`config.mk`:
```
export PLATFORM = ihp-sg13g2
export DESIGN_NAME = uart_receiver
export DESIGN_NICKNAME = d
export VERILOG_FILES = /design/src/rtl/uart_receiver_pkg.sv /design/src/rtl/uart_rx_sync.sv /design/src/rtl/uart_receiver.sv
export SDC_FILE = /design/constraint.sdc
export NUM_CORES = 1
export LEC_CHECK = 0
export BUFFER_PORTS_ARGS = -buffer_cell sg13g2_buf_2
export CORE_MARGIN = 22
export CORE_UTILIZATION = 53
export DETAILED_ROUTE_END_ITERATION = 6
export PLACE_DENSITY = 0.77
export SLEW_MARGIN = 20
export SYNTH_ARGS = -nofsm -noshare
export SYNTH_HDL_FRONTEND = slang
export SYNTH_SLANG_ARGS = --single-unit
```
`constraint.sdc`:
```
create_clock -name clk -period 1 [get_ports clk]
set_input_delay 0.05 -clock clk [delete_from_list [all_inputs] [get_ports clk]]
set_output_delay 0.05 -clock clk [all_outputs]
set_load 0.01 [all_outputs]
```
`src/rtl/uart_receiver_pkg.sv`:
```
// ----------------------------------------------------------------------------
// uart_receiver_pkg
// Shared definitions for the UART receive path. The transmitter uses the
// same configuration encodings, so one configuration word drives both ends.
//   - FSM state encodings for uart_receiver
//   - parity-mode encodings (par port)
//   - bit-period decode helpers (bd_rate port -> N = 1, 2, 4, 8 clocks)
// ----------------------------------------------------------------------------
package uart_receiver_pkg;

    // Receiver FSM states
    localparam logic [2:0] S_IDLE      = 3'd0;
    localparam logic [2:0] S_START     = 3'd1;
    localparam logic [2:0] S_DATA      = 3'd2;
    localparam logic [2:0] S_PARITY    = 3'd3;
    localparam logic [2:0] S_STOP1     = 3'd4;
    localparam logic [2:0] S_STOP2     = 3'd5;
    localparam logic [2:0] S_WAIT_HIGH = 3'd6;

    // Parity modes; 2'b11 also means no parity
    localparam logic [1:0] PAR_NONE = 2'b00;
    localparam logic [1:0] PAR_XOR  = 2'b01;
    localparam logic [1:0] PAR_XNOR = 2'b10;

    // bd_rate codes: bit period N = 1 << bd_rate
    localparam logic [1:0] BD_1 = 2'b00;
    localparam logic [1:0] BD_2 = 2'b01;
    localparam logic [1:0] BD_4 = 2'b10;
    localparam logic [1:0] BD_8 = 2'b11;

    // Counter reload for one full bit period (N-1).
    function automatic logic [2:0] period_m1(input logic [1:0] rate);
        case (rate)
            BD_1:    return 3'd0;
            BD_2:    return 3'd1;
            BD_4:    return 3'd3;
            default: return 3'd7;
        endcase
    endfunction

    // Counter load at start detection so the start bit is sampled N/2
    // cycles after its falling edge (START is entered one cycle after the
    // edge, hence N/2-1). Not used at N=1.
    function automatic logic [2:0] half_m1(input logic [1:0] rate);
        case (rate)
            BD_4:    return 3'd1;
            BD_8:    return 3'd3;
            default: return 3'd0;
        endcase
    endfunction

    function automatic logic parity_on(input logic [1:0] par);
        return (par == PAR_XOR) || (par == PAR_XNOR);
    endfunction

endpackage

```
`src/rtl/uart_rx_sync.sv`:
```
// ----------------------------------------------------------------------------
// uart_rx_sync
// Two-flop synchronizer for the asynchronous serial line.
//   clk  in  system clock
//   rst  in  asynchronous active-low reset
//   din  in  raw serial line (idles high)
//   rx   out synchronized line, 2 cycles behind din
// ----------------------------------------------------------------------------
module uart_rx_sync (
    input  logic clk,
    input  logic rst,
    input  logic din,
    output logic rx
);

    logic meta_q;
    logic sync_q;

    // NOTE: both flops reset to 1 (the line's idle level) so leaving reset
    // never looks like a start bit to the receiver.
    always_ff @(posedge clk or negedge rst) begin
        if (!rst) begin
            meta_q <= 1'b1;
            sync_q <= 1'b1;
        end else begin
            // NOTE: non-blocking assignments make this a true two-stage
            // pipeline; blocking ones would collapse it into a single flop.
            meta_q <= din;
            sync_q <= meta_q;
        end
    end

    assign rx = sync_q;

endmodule

```
`src/rtl/uart_receiver.sv`:
```
// ----------------------------------------------------------------------------
// uart_receiver
// Serial-to-parallel UART receiver: start bit, 7/8 data bits LSB-first,
// optional XOR/XNOR parity, 1 or 2 stop bits, bit period of 1/2/4/8 clocks.
//   clk         in  system clock
//   rst         in  asynchronous active-low reset
//   din         in  serial line, idles high, asynchronous to clk
//   dnum        in  1 = 8 data bits, 0 = 7 data bits
//   snum        in  1 = 2 stop bits, 0 = 1 stop bit
//   par         in  00/11 none, 01 XOR parity, 10 XNOR parity
//   bd_rate     in  bit period N = 1 << bd_rate clocks
//   data_out    out last received word (bit 7 = 0 in 7-bit mode)
//   valid       out one-cycle strobe when data_out / error flags update
//   parity_err  out parity mismatch on the flagged word
//   frame_err   out a stop bit was sampled 0 on the flagged word
//   busy        out high from start detection until back in IDLE
// ----------------------------------------------------------------------------
module uart_receiver
    import uart_receiver_pkg::*;
(
    input  logic       clk,
    input  logic       rst,
    input  logic       din,
    input  logic       dnum,
    input  logic       snum,
    input  logic [1:0] par,
    input  logic [1:0] bd_rate,
    output logic [7:0] data_out,
    output logic       valid,
    output logic       parity_err,
    output logic       frame_err,
    output logic       busy
);

    logic rx;

    uart_rx_sync u_sync (
        .clk (clk),
        .rst (rst),
        .din (din),
        .rx  (rx)
    );

    logic [2:0] state_q, state_d;
    logic [2:0] tick_q, tick_d;
    logic [3:0] bits_q, bits_d;
    logic [7:0] shift_q, shift_d;
    logic       cfg_dnum_q, cfg_dnum_d;
    logic       cfg_snum_q, cfg_snum_d;
    logic [1:0] cfg_par_q, cfg_par_d;
    logic [1:0] cfg_rate_q, cfg_rate_d;
    logic       perr_q, perr_d;
    logic       ferr_q, ferr_d;
    logic [7:0] data_q, data_d;
    logic       valid_q, valid_d;
    logic       parity_err_q, parity_err_d;
    logic       frame_err_q, frame_err_d;

    logic       tick_done;
    logic       finish;
    logic       frame_bad;
    logic [7:0] word;
    logic       par_exp;

    assign tick_done = (tick_q == 3'd0);
    // Bits enter at bit 7, so a 7-bit word ends up in shift_q[7:1].
    assign word      = cfg_dnum_q ? shift_q : {1'b0, shift_q[7:1]};
    assign par_exp   = (cfg_par_q == PAR_XNOR) ? ~^word : ^word;
    assign frame_bad = ferr_q | ~rx;

    always_comb begin
        // NOTE: every *_d defaults to its *_q (valid to 0) before the case,
        // so no path leaves a signal unassigned and no latch is inferred.
        state_d      = state_q;
        tick_d       = tick_q;
        bits_d       = bits_q;
        shift_d      = shift_q;
        cfg_dnum_d   = cfg_dnum_q;
        cfg_snum_d   = cfg_snum_q;
        cfg_par_d    = cfg_par_q;
        cfg_rate_d   = cfg_rate_q;
        perr_d       = perr_q;
        ferr_d       = ferr_q;
        data_d       = data_q;
        valid_d      = 1'b0;
        parity_err_d = parity_err_q;
        frame_err_d  = frame_err_q;
        finish       = 1'b0;

        // The tick counter runs down on its own; each state reloads it on expiry.
        if (!tick_done) begin
            tick_d = tick_q - 3'd1;
        end

        case (state_q)
            S_IDLE: begin
                if (!rx) begin
                    cfg_dnum_d = dnum;
                    cfg_snum_d = snum;
                    cfg_par_d  = par;
                    cfg_rate_d = bd_rate;
                    perr_d     = 1'b0;
                    ferr_d     = 1'b0;
                    if (bd_rate == BD_1) begin
                        // At N=1 this detection cycle is already the start-bit
                        // midpoint; the next cycle holds data bit 0.
                        state_d = S_DATA;
                        tick_d  = 3'd0;
                        bits_d  = dnum ? 4'd8 : 4'd7;
                    end else begin
                        state_d = S_START;
                        tick_d  = half_m1(bd_rate);
                    end
                end
            end
            S_START: begin
                if (tick_done) begin
                    if (!rx) begin
                        state_d = S_DATA;
                        tick_d  = period_m1(cfg_rate_q);
                        bits_d  = cfg_dnum_q ? 4'd8 : 4'd7;
                    end else begin
                        state_d = S_IDLE;   // glitch, not a start bit
                    end
                end
            end
            S_DATA: begin
                if (tick_done) begin
                    shift_d = {rx, shift_q[7:1]};
                    bits_d  = bits_q - 4'd1;
                    tick_d  = period_m1(cfg_rate_q);
                    if (bits_q == 4'd1) begin
                        state_d = parity_on(cfg_par_q) ? S_PARITY : S_STOP1;
                    end
                end
            end
            S_PARITY: begin
                if (tick_done) begin
                    perr_d  = (rx != par_exp);
                    tick_d  = period_m1(cfg_rate_q);
                    state_d = S_STOP1;
                end
            end
            S_STOP1: begin
                if (tick_done) begin
                    if (cfg_snum_q) begin
                        ferr_d  = frame_bad;
                        tick_d  = period_m1(cfg_rate_q);
                        state_d = S_STOP2;
                    end else begin
                        finish = 1'b1;
                    end
                end
            end
            S_STOP2: begin
                if (tick_done) begin
                    finish = 1'b1;
                end
            end
            S_WAIT_HIGH: begin
                if (rx) begin
                    state_d = S_IDLE;
                end
            end
            default: state_d = S_IDLE;
        endcase

        // Last stop sample: publish the word and leave in the same step, so
        // IDLE is live on the cycle valid is high (back-to-back at N=1).
        if (finish) begin
            valid_d      = 1'b1;
            data_d       = word;
            parity_err_d = perr_q;
            frame_err_d  = frame_bad;
            ferr_d       = frame_bad;
            state_d      = frame_bad ? S_WAIT_HIGH : S_IDLE;
        end
    end

    always_ff @(posedge clk or negedge rst) begin
        if (!rst) begin
            state_q      <= S_IDLE;
            tick_q       <= 3'd0;
            bits_q       <= 4'd0;
            shift_q      <= 8'd0;
            cfg_dnum_q   <= 1'b0;
            cfg_snum_q   <= 1'b0;
            cfg_par_q    <= PAR_NONE;
            cfg_rate_q   <= BD_1;
            perr_q       <= 1'b0;
            ferr_q       <= 1'b0;
            data_q       <= 8'd0;
            valid_q      <= 1'b0;
            parity_err_q <= 1'b0;
            frame_err_q  <= 1'b0;
        end else begin
            state_q      <= state_d;
            tick_q       <= tick_d;
            bits_q       <= bits_d;
            shift_q      <= shift_d;
            cfg_dnum_q   <= cfg_dnum_d;
            cfg_snum_q   <= cfg_snum_d;
            cfg_par_q    <= cfg_par_d;
            cfg_rate_q   <= cfg_rate_d;
            perr_q       <= perr_d;
            ferr_q       <= ferr_d;
            data_q       <= data_d;
            valid_q      <= valid_d;
            parity_err_q <= parity_err_d;
            frame_err_q  <= frame_err_d;
        end
    end

    assign data_out   = data_q;
    assign valid      = valid_q;
    assign parity_err = parity_err_q;
    assign frame_err  = frame_err_q;
    assign busy       = (state_q != S_IDLE);

endmodule

```
`ihp-sg13g2_excerpts/config.mk`:
```
# Some lines of ihp-sg13g2/config.mk
# The design's config.mk overrides what is set with ?=.
export DONT_USE_CELLS += \
sg13g2_lgcp_1 \
sg13g2_sighold \
sg13g2_slgcp_1 \
sg13g2_dfrbp_2
export IO_PLACER_V ?= Metal2
export IO_PLACER_H ?= Metal3
export MIN_ROUTING_LAYER    ?= Metal2
export MAX_ROUTING_LAYER    ?= Metal5
```
`ihp-sg13g2_excerpts/tech.lef`:
```
# Some lines of ihp-sg13g2/lef/sg13g2_tech.lef
LAYER Metal2
  TYPE ROUTING ;
  DIRECTION VERTICAL ;
  PITCH 0.48 ;
  WIDTH 0.20 ;
END Metal2
LAYER Metal3
  TYPE ROUTING ;
  DIRECTION HORIZONTAL ;
  PITCH 0.42 ;
  WIDTH 0.20 ;
END Metal3
LAYER Metal4
  TYPE ROUTING ;
  DIRECTION VERTICAL ;
  PITCH 0.48 ;
  WIDTH 0.20 ;
END Metal4
LAYER Metal5
  TYPE ROUTING ;
  DIRECTION HORIZONTAL ;
  PITCH 0.42 ;
  WIDTH 0.20 ;
END Metal5
# Some lines of ihp-sg13g2/lef/sg13g2_stdcell.lef
SITE CoreSite
  CLASS CORE ;
  SIZE 0.48 BY 3.78 ;
END CoreSite
```
`ihp-sg13g2_excerpts/setRC.tcl`:
```
# Some lines of ihp-sg13g2/setRC.tcl
# Resistance in kohm and capacitance in pF, per um of wire. Final timing uses extracted values instead.
set_layer_rc -layer Metal2 -resistance 2.53519E-03 -capacitance 1.69121E-04
set_layer_rc -layer Metal3 -resistance 1.54329E-03 -capacitance 1.82832E-04
set_layer_rc -layer Metal4 -resistance 6.31424E-04 -capacitance 1.66454E-04
set_layer_rc -layer Metal5 -resistance 6.84051E-04 -capacitance 8.57431E-05
set_wire_rc -signal -resistance 2.07259E-03 -capacitance 1.73072E-04
set_wire_rc -clock -resistance 2.48603E-03 -capacitance 1.44812E-04
```
`ihp-sg13g2_excerpts/cells.lib`:
```
/* An excerpt, not the whole library; the values are those that the flow read. It holds, for a
   selection of cell families, the type with the most instances after synthesis. It also covers part
   of the worst setup path after synthesis. Some of that path's arcs have their delay table, with
   only the index points near the path's slews and loads. Other cells, attributes and tables are
   omitted. */
/* ihp-sg13g2/lib/sg13g2_stdcell_typ_1p20V_25C.lib */
library (sg13g2_stdcell_typ_1p20V_25C) {
  delay_model : table_lookup;
  capacitive_load_unit (1,pf);
  leakage_power_unit : "1pW";
  time_unit : "1ns";
  voltage_unit : "1V";
  nom_temperature : 25;
  nom_voltage : 1.2;
  operating_conditions (sg13g2_stdcell_typ_1p20V_25C) {
    process : 1;
    temperature : 25;
    voltage : 1.2;
  }
  lu_table_template (TIMING_DELAY_7x7ds1) {
    variable_1 : input_net_transition;
    variable_2 : total_output_net_capacitance;
  }
  cell (sg13g2_a21oi_1) {
    area : 9.072;
    cell_leakage_power : 114.477;
    pin (Y) {
      direction : "output";
      function : "!((A1*A2)+B1)";
    }
    pin (A1) {
      direction : "input";
      capacitance : 0.00301392;
      rise_capacitance : 0.00298592;
      fall_capacitance : 0.00304192;
    }
    pin (A2) {
      direction : "input";
      capacitance : 0.00304949;
      rise_capacitance : 0.00309582;
      fall_capacitance : 0.00300316;
    }
    pin (B1) {
      direction : "input";
      capacitance : 0.00287829;
      rise_capacitance : 0.0029488;
      fall_capacitance : 0.00280779;
    }
  }
  cell (sg13g2_a21oi_2) {
    area : 14.5152;
    pin (Y) {
      direction : "output";
      function : "!((A1*A2)+B1)";
      timing () {
        related_pin : "A2";
        timing_sense : negative_unate;
        timing_type : combinational;
        cell_fall (TIMING_DELAY_7x7ds1) {
          index_1 ("0.0186, 0.0966, 0.174");
          index_2 ("0.001, 0.0468");
          values ( \
            "0.0407251, 0.137925", \
            "0.0687005, 0.175312", \
            "0.0866366, 0.20758" \
          );
        }
      }
    }
    pin (A1) {
      direction : "input";
      capacitance : 0.00581304;
      rise_capacitance : 0.00575811;
      fall_capacitance : 0.00586796;
    }
    pin (A2) {
      direction : "input";
      capacitance : 0.00608028;
      rise_capacitance : 0.00617136;
      fall_capacitance : 0.0059892;
    }
    pin (B1) {
      direction : "input";
      capacitance : 0.00564011;
      rise_capacitance : 0.00578165;
      fall_capacitance : 0.00549856;
    }
  }
  cell (sg13g2_buf_8) {
    area : 23.5872;
    pin (X) {
      direction : "output";
      function : "A";
      timing () {
        related_pin : "A";
        timing_sense : positive_unate;
        timing_type : combinational;
        cell_rise (TIMING_DELAY_7x7ds1) {
          index_1 ("0.0186, 0.0966, 0.174");
          index_2 ("0.001, 0.1872");
          values ( \
            "0.0558704, 0.128711", \
            "0.0936785, 0.167695", \
            "0.118276, 0.194256" \
          );
        }
      }
    }
    pin (A) {
      direction : "input";
      capacitance : 0.00856578;
      rise_capacitance : 0.00870885;
      fall_capacitance : 0.00842272;
    }
  }
  cell (sg13g2_dfrbpq_1) {
    area : 48.9888;
    cell_leakage_power : 510.516;
    pin (Q) {
      direction : "output";
      function : "IQ";
      timing () {
        related_pin : "CLK";
        timing_sense : non_unate;
        timing_type : rising_edge;
        cell_fall (TIMING_DELAY_7x7ds1) {
          index_1 ("0.0186, 0.0966");
          index_2 ("0.001, 0.0234");
          values ( \
            "0.154285, 0.209118", \
            "0.191894, 0.246853" \
          );
        }
      }
    }
    pin (CLK) {
      direction : "input";
      capacitance : 0.00276968;
      rise_capacitance : 0.00296935;
      fall_capacitance : 0.00253673;
    }
    pin (D) {
      direction : "input";
      capacitance : 0.00141962;
      rise_capacitance : 0.00140953;
      fall_capacitance : 0.00142972;
    }
    pin (RESET_B) {
      direction : "input";
      capacitance : 0.00508666;
      rise_capacitance : 0.00509659;
      fall_capacitance : 0.00507838;
    }
    ff (IQ,IQN) {
      clear : "RESET_B'";
      clocked_on : "CLK";
      next_state : "D";
    }
  }
  cell (sg13g2_nand2_1) {
    area : 7.2576;
    cell_leakage_power : 81.2456;
    pin (Y) {
      direction : "output";
      function : "!(A*B)";
    }
    pin (A) {
      direction : "input";
      capacitance : 0.00288593;
      rise_capacitance : 0.00292764;
      fall_capacitance : 0.00284422;
    }
    pin (B) {
      direction : "input";
      capacitance : 0.00297812;
      rise_capacitance : 0.00309603;
      fall_capacitance : 0.0028602;
    }
  }
  cell (sg13g2_nand2b_1) {
    area : 9.072;
    pin (Y) {
      direction : "output";
      function : "!(!A_N*B)";
      timing () {
        related_pin : "A_N";
        timing_sense : positive_unate;
        timing_type : combinational;
        cell_fall (TIMING_DELAY_7x7ds1) {
          index_1 ("0.0186, 0.0966");
          index_2 ("0.001, 0.0234");
          values ( \
            "0.0626503, 0.158686", \
            "0.0948581, 0.191487" \
          );
        }
      }
    }
    pin (A_N) {
      direction : "input";
      capacitance : 0.00224218;
      rise_capacitance : 0.0022721;
      fall_capacitance : 0.00221226;
    }
    pin (B) {
      direction : "input";
      capacitance : 0.00302537;
      rise_capacitance : 0.00314371;
      fall_capacitance : 0.00290704;
    }
  }
  cell (sg13g2_nor2_1) {
    area : 7.2576;
    cell_leakage_power : 82.9235;
    pin (Y) {
      direction : "output";
      function : "!(A+B)";
    }
    pin (A) {
      direction : "input";
      capacitance : 0.00304068;
      rise_capacitance : 0.00301218;
      fall_capacitance : 0.00306918;
    }
    pin (B) {
      direction : "input";
      capacitance : 0.00291906;
      rise_capacitance : 0.00299277;
      fall_capacitance : 0.00284534;
    }
  }
  cell (sg13g2_nor4_2) {
    area : 21.7728;
    pin (Y) {
      direction : "output";
      function : "!(A+B+C+D)";
      timing () {
        related_pin : "D";
        timing_sense : negative_unate;
        timing_type : combinational;
        cell_rise (TIMING_DELAY_7x7ds1) {
          index_1 ("0.0186, 0.0966, 0.174");
          index_2 ("0.001, 0.0468, 0.078");
          values ( \
            "0.0622659, 0.339914, 0.524625", \
            "0.0865372, 0.365531, 0.550956", \
            "0.10441, 0.392836, 0.578081" \
          );
        }
      }
    }
    pin (A) {
      direction : "input";
      capacitance : 0.00575888;
      rise_capacitance : 0.00569235;
      fall_capacitance : 0.0058254;
    }
    pin (B) {
      direction : "input";
      capacitance : 0.00571716;
      rise_capacitance : 0.00569981;
      fall_capacitance : 0.0057345;
    }
    pin (C) {
      direction : "input";
      capacitance : 0.00567206;
      rise_capacitance : 0.00570015;
      fall_capacitance : 0.00564397;
    }
    pin (D) {
      direction : "input";
      capacitance : 0.00553397;
      rise_capacitance : 0.00571868;
      fall_capacitance : 0.00534926;
    }
  }
  cell (sg13g2_o21ai_1) {
    area : 9.072;
    cell_leakage_power : 126.64;
    pin (Y) {
      direction : "output";
      function : "!((A1+A2)*B1)";
    }
    pin (A1) {
      direction : "input";
      capacitance : 0.00337155;
      rise_capacitance : 0.00346418;
      fall_capacitance : 0.00327892;
    }
    pin (A2) {
      direction : "input";
      capacitance : 0.0033406;
      rise_capacitance : 0.00352754;
      fall_capacitance : 0.00315366;
    }
    pin (B1) {
      direction : "input";
      capacitance : 0.00320963;
      rise_capacitance : 0.00329962;
      fall_capacitance : 0.00311964;
    }
  }
  cell (sg13g2_or3_2) {
    area : 14.5152;
    pin (X) {
      direction : "output";
      function : "(A+B+C)";
      timing () {
        related_pin : "B";
        timing_sense : positive_unate;
        timing_type : combinational;
        cell_fall (TIMING_DELAY_7x7ds1) {
          index_1 ("0.0186, 0.0966");
          index_2 ("0.001, 0.0468");
          values ( \
            "0.162252, 0.253196", \
            "0.19095, 0.282222" \
          );
        }
      }
    }
    pin (A) {
      direction : "input";
      capacitance : 0.00258569;
      rise_capacitance : 0.00259398;
      fall_capacitance : 0.00257739;
    }
    pin (B) {
      direction : "input";
      capacitance : 0.00252154;
      rise_capacitance : 0.00255633;
      fall_capacitance : 0.00248675;
    }
    pin (C) {
      direction : "input";
      capacitance : 0.00239671;
      rise_capacitance : 0.002495;
      fall_capacitance : 0.00229842;
    }
  }
}
```
# Use of the excerpt's cells after synthesis

Cells by type:

| library cell     | number | area (um^2) |
|---|---|---|
| dfrbpq_1         | 39     | 1,910.6 |
| o21ai_1          | 19     | 172.4 |
| nand2_1          | 19     | 137.9 |
| nor2_1           | 16     | 116.1 |
| a21oi_1          | 15     | 136.1 |
| nand2b_1         | 8      | 72.6 |
| buf_8            | 5      | 117.9 |
| a21oi_2          | 2      | 29.0 |
| nor4_2           | 1      | 21.8 |
| or3_2            | 1      | 14.5 |
| other types (21) | 88     | 1,074.0 |
| total            | 213    | 3,802.8 |

# Slew, load and delay along the worst setup path after synthesis

OpenSTA, ideal clock, no wires.

Kind: register -> register
Launch clock arrival: 0.0000 ns

Arc by arc:

| library cell | timing arc | edge in and out | input slew (ns) | fanout | load capacitance (pF) | cell delay (ns) |
|---|---|---|---|---|---|---|
| dfrbpq_1     | CLK to Q   | rise to fall    | 0.0000          | 6      | 0.0205                | 0.1930 |
| or3_2        | B to X     | fall to fall    | 0.0704          | 5      | 0.0168                | 0.2128 |
| nor4_2       | D to Y     | fall to rise    | 0.0627          | 1      | 0.0087                | 0.1228 |
| buf_8        | A to X     | rise to rise    | 0.1376          | 10     | 0.0445                | 0.1242 |
| a21o_2       | B1 to X    | rise to rise    | 0.0404          | 1      | 0.0087                | 0.0784 |
| buf_8        | A to X     | rise to rise    | 0.0364          | 8      | 0.0317                | 0.0766 |
| a21oi_2      | A2 to Y    | rise to fall    | 0.0300          | 1      | 0.0022                | 0.0474 |
| nand2b_1     | A_N to Y   | fall to fall    | 0.0409          | 1      | 0.0014                | 0.0737 |

Arrival time: 0.9290 ns
Data required time: 0.8788 ns
Path slack: -0.0502 ns

==> flow_summary.yaml <==
placement:
  numPortBuffers: 20
  hpwlAfterDp_mm: 4.69
  place.gp.congestion: 0.469
  dp.cells: 267
  dpl_worst_slack_ns: -0.0529
critical_path:
  crit_slowest_cell: "dfrbpq_2"
  path_class: "reg -> reg"
  cp_data_required_time_ns: 1.12
  endpoint_kind: "register"
  cp.arrival_ns: 1.18
  path_cells: "nor3_2 > buf_2 > nand4_1 > nand3_1 > buf_4 > mux2_1"
  cp_slowest_stage_delay_ns: 0.20
  cp_max_fo: 5
  critical_path.startpoint_type: "register"
detailed_routing:
  vias: 1707
  wl_per_cell_um: 21.7
  drtAntennaViolNets: 0
  wl_mm: 6.50
  first_iter_violations: 85
  post-route-drc-count: 0
  drtPass1Iterations: 4
  via_per_inst: 5.71
power_and_ir_drop:
  powerDensity_mw_per_mm2: 1510
  leakage_nw: 179
  netSwitchingPower_mw: 2.01
  swShare_pct: 28.4
  power_frac_seq_pct: 47.5
  ir_drop_v: 0.0115
  comb_power_share_pct: 41.7
  p_total_mw: 7.07
  internal_power_mw: 5.06
  power_frac_clock_pct: 10.8
timing:
  drv_fanout: 0
  fin_crit_ns: 1.06
  hold_viol: 0
  grt_setup_unrepaired: "yes"
  min_period_over_period_pct: 106
  fmaxAchievable_mhz: 942
  finalSetupTns_ns: -0.266
  setup_viol: 12
  drv_slew: 0
  layout_setup_ws_ns: -0.0621
  skew_ns: 0.00716
  worst_pin_slew_ns: 0.220
  relSlewSlack_pct: 91.2
finish:
  syn_to_final_growth_pct: 23.4
  fill_cells: 337
  layoutNonFillerInstCount: 299
  utilization_pct: 66.8
  n_antenna_cell: 0
  final_nets: 303
  drive_gt1_share_pct: 26.4
  multi_input_area_mm2: 0.00168
  register_area_mm2: 0.00192
cts:
  cts.sink_count: 39
  clock-root-buffer: "buf_4"
  cts_tree: "done"
  worst_skew_pair.late_latency_ns: 0.23
  cts.htree.levels: 3
  clk_pin_slew_ns: 0.05
  cts_buffers: 9
  cts_buffer_depth: 2
job:
  max_cap_violations: 0
synth:
  synth-seq-area-share_pct: 50.2
  syn_nets: 222
  synth.most_common_cell: "dfrbpq_1"
  synth_warnings: 1
  synthFlopType: "dfrbpq_1"
  synth.distinct_cells: 31
  yosysTopAreaCellShare_pct: 50.2
  ys_ff_latch: 39
  synthTopCellsByArea: "dfrbpq_1 (50%), mux2_1 (5.2%), o21ai_1 (4.5%), mux2_2 (4.2%), nand2_1 (3.6%)"
  netlist_area_mm2: 0.00380
  synthCells: 213
  synth_common_cells: "dfrbpq_1 (39), nand2_1 (19), o21ai_1 (19)"
  synth_area_per_cell_um2: 17.9
  yosysTopAreaCell: "dfrbpq_1"
floorplan:
  die_height_um: 129
  core_mm2: 0.00703
  die_x_um: 129
  start_util_pct: 54.1
  io_pins: 21
  rows: 22
  dieArea_mm2: 0.0166
  taps: 0
grt:
  grt_overflow: 0
  grt_pass1_vias: 1637
  grt_pass1_wl_mm: 10.1
  antenna_found_initial: 0
  track_usage_pct: 5.58
  grt_start_max_net_pins: 9
outcome:
  status: "finished, violations left"
  violations: "negative setup slack"
worst_hold_path:
  hold_path_class: "in -> reg"
## metal layers
metal | track usage [%] | part of all wire [%] | wire length (um)
Metal4 | 0 | 1.9 | 122
Metal5 | 0 | 0 | 0
Metal3 | 7.78 | 40 | 2580
Metal2 | 15.6 | 58 | 3800
## sequential cells by signal, indices dropped and copies added (netlist names)
register       cells
bits_q             4
cfg_dnum_q         1
cfg_par_q          2
cfg_rate_q         2
cfg_snum_q         1
data_out           8
ferr_q             1
frame_err          1
parity_err         1
perr_q             1
shift_q            8
state_q            3
tick_q             3
u_sync.meta_q      1
u_sync.rx          1
valid              1
## final timing paths
check                           slack (ns)                  endpoint  depth (start not counted)               startpoint
worst max-delay path                 -0.06    state_q[1]$_DFFE_PN0P_                          6      tick_q[2]$_DFF_PN0_
worst min-delay path                  0.02  cfg_par_q[0]$_DFFE_PN0P_                          2                   par[0]
worst max register to register       -0.06    state_q[1]$_DFFE_PN0P_                          6      tick_q[2]$_DFF_PN0_
worst min register to register        0.20       u_sync.rx$_DFF_PN1_                          0  u_sync.meta_q$_DFF_PN1_
max in group asynchronous             0.63   data_out[2]$_DFFE_PN0P_                          3                      rst
min in group asynchronous             0.04    state_q[1]$_DFFE_PN0P_                          1                      rst
## power by group through the flow
stage | Clock (mW) | Combinational (mW) | Sequential, mW
floorplan | 0 | 1.90 | 3.31
global placement | 0 | 2.49 | 3.35
detailed placement | 0 | 2.54 | 3.37
CTS | 0.784 | 2.67 | 3.36
global route | 0.843 | 3.21 | 3.41
finish | 0.764 | 2.94 | 3.36
## layout make-up
type / count / area share (%)
clock buffer: 15 / 3.71
clock inverter: 1 / 0.116
inverter: 8 / 0.928
multi-input combinational: 154 / 35.8
sequential: 39 / 40.9
timing repair buffer: 82 / 18.5
## repair_timing
action | CTS | global route
setup buffers | 6 | 8
endpoints found under the hold margin | 1 | 2
pin swaps | 4 | 13
setup endpoints to repair | 20 | 30
gates resized for setup | 6 | 16
hold buffers | 1 | 2
## cells by family after synthesis
kind of cell | after synthesis | synth area share, %
AND/OR/NAND/NOR | 81 | 18.9
flip-flops | 39 | 50.2
XOR/XNOR | 10 | 3.82
multiplexers | 19 | 9.45
buffers and inverters | 20 | 6.11
AO/OA/AOI/OAI | 44 | 11.5
## layout by cell type, fill, tap and decap left out, types with 10 or more instances in the layout
cell type  Yosys  final
nand2_1       19     19
nor2_1        16     14
a21oi_1       15     14
dfrbpq_1      39     34
o21ai_1       19     19
buf_4          2     13
buf_2          3     33
buf_1          2     41
nor2b_1       11     10
mux2_1        11     11
## per-stage QoR
step	hold slack [ns]	instance area, um2
after floorplan	0.101	3810
after global placement	0.159	4180
after detailed placement	0.168	4180
after CTS	0.00909	4460
after global routing	0.00442	4690
final	0.0234	4690
## worst max-delay path, delay by kind of cell, from the launching register on
kind | cells | cell delay [ns]
buffers and inverters | 2 | 0.24
flip-flops | 1 | 0.20
multiplexers | 1 | 0.15
AND/OR/NAND/NOR | 3 | 0.36
Power figures use the tool's default switching activity.
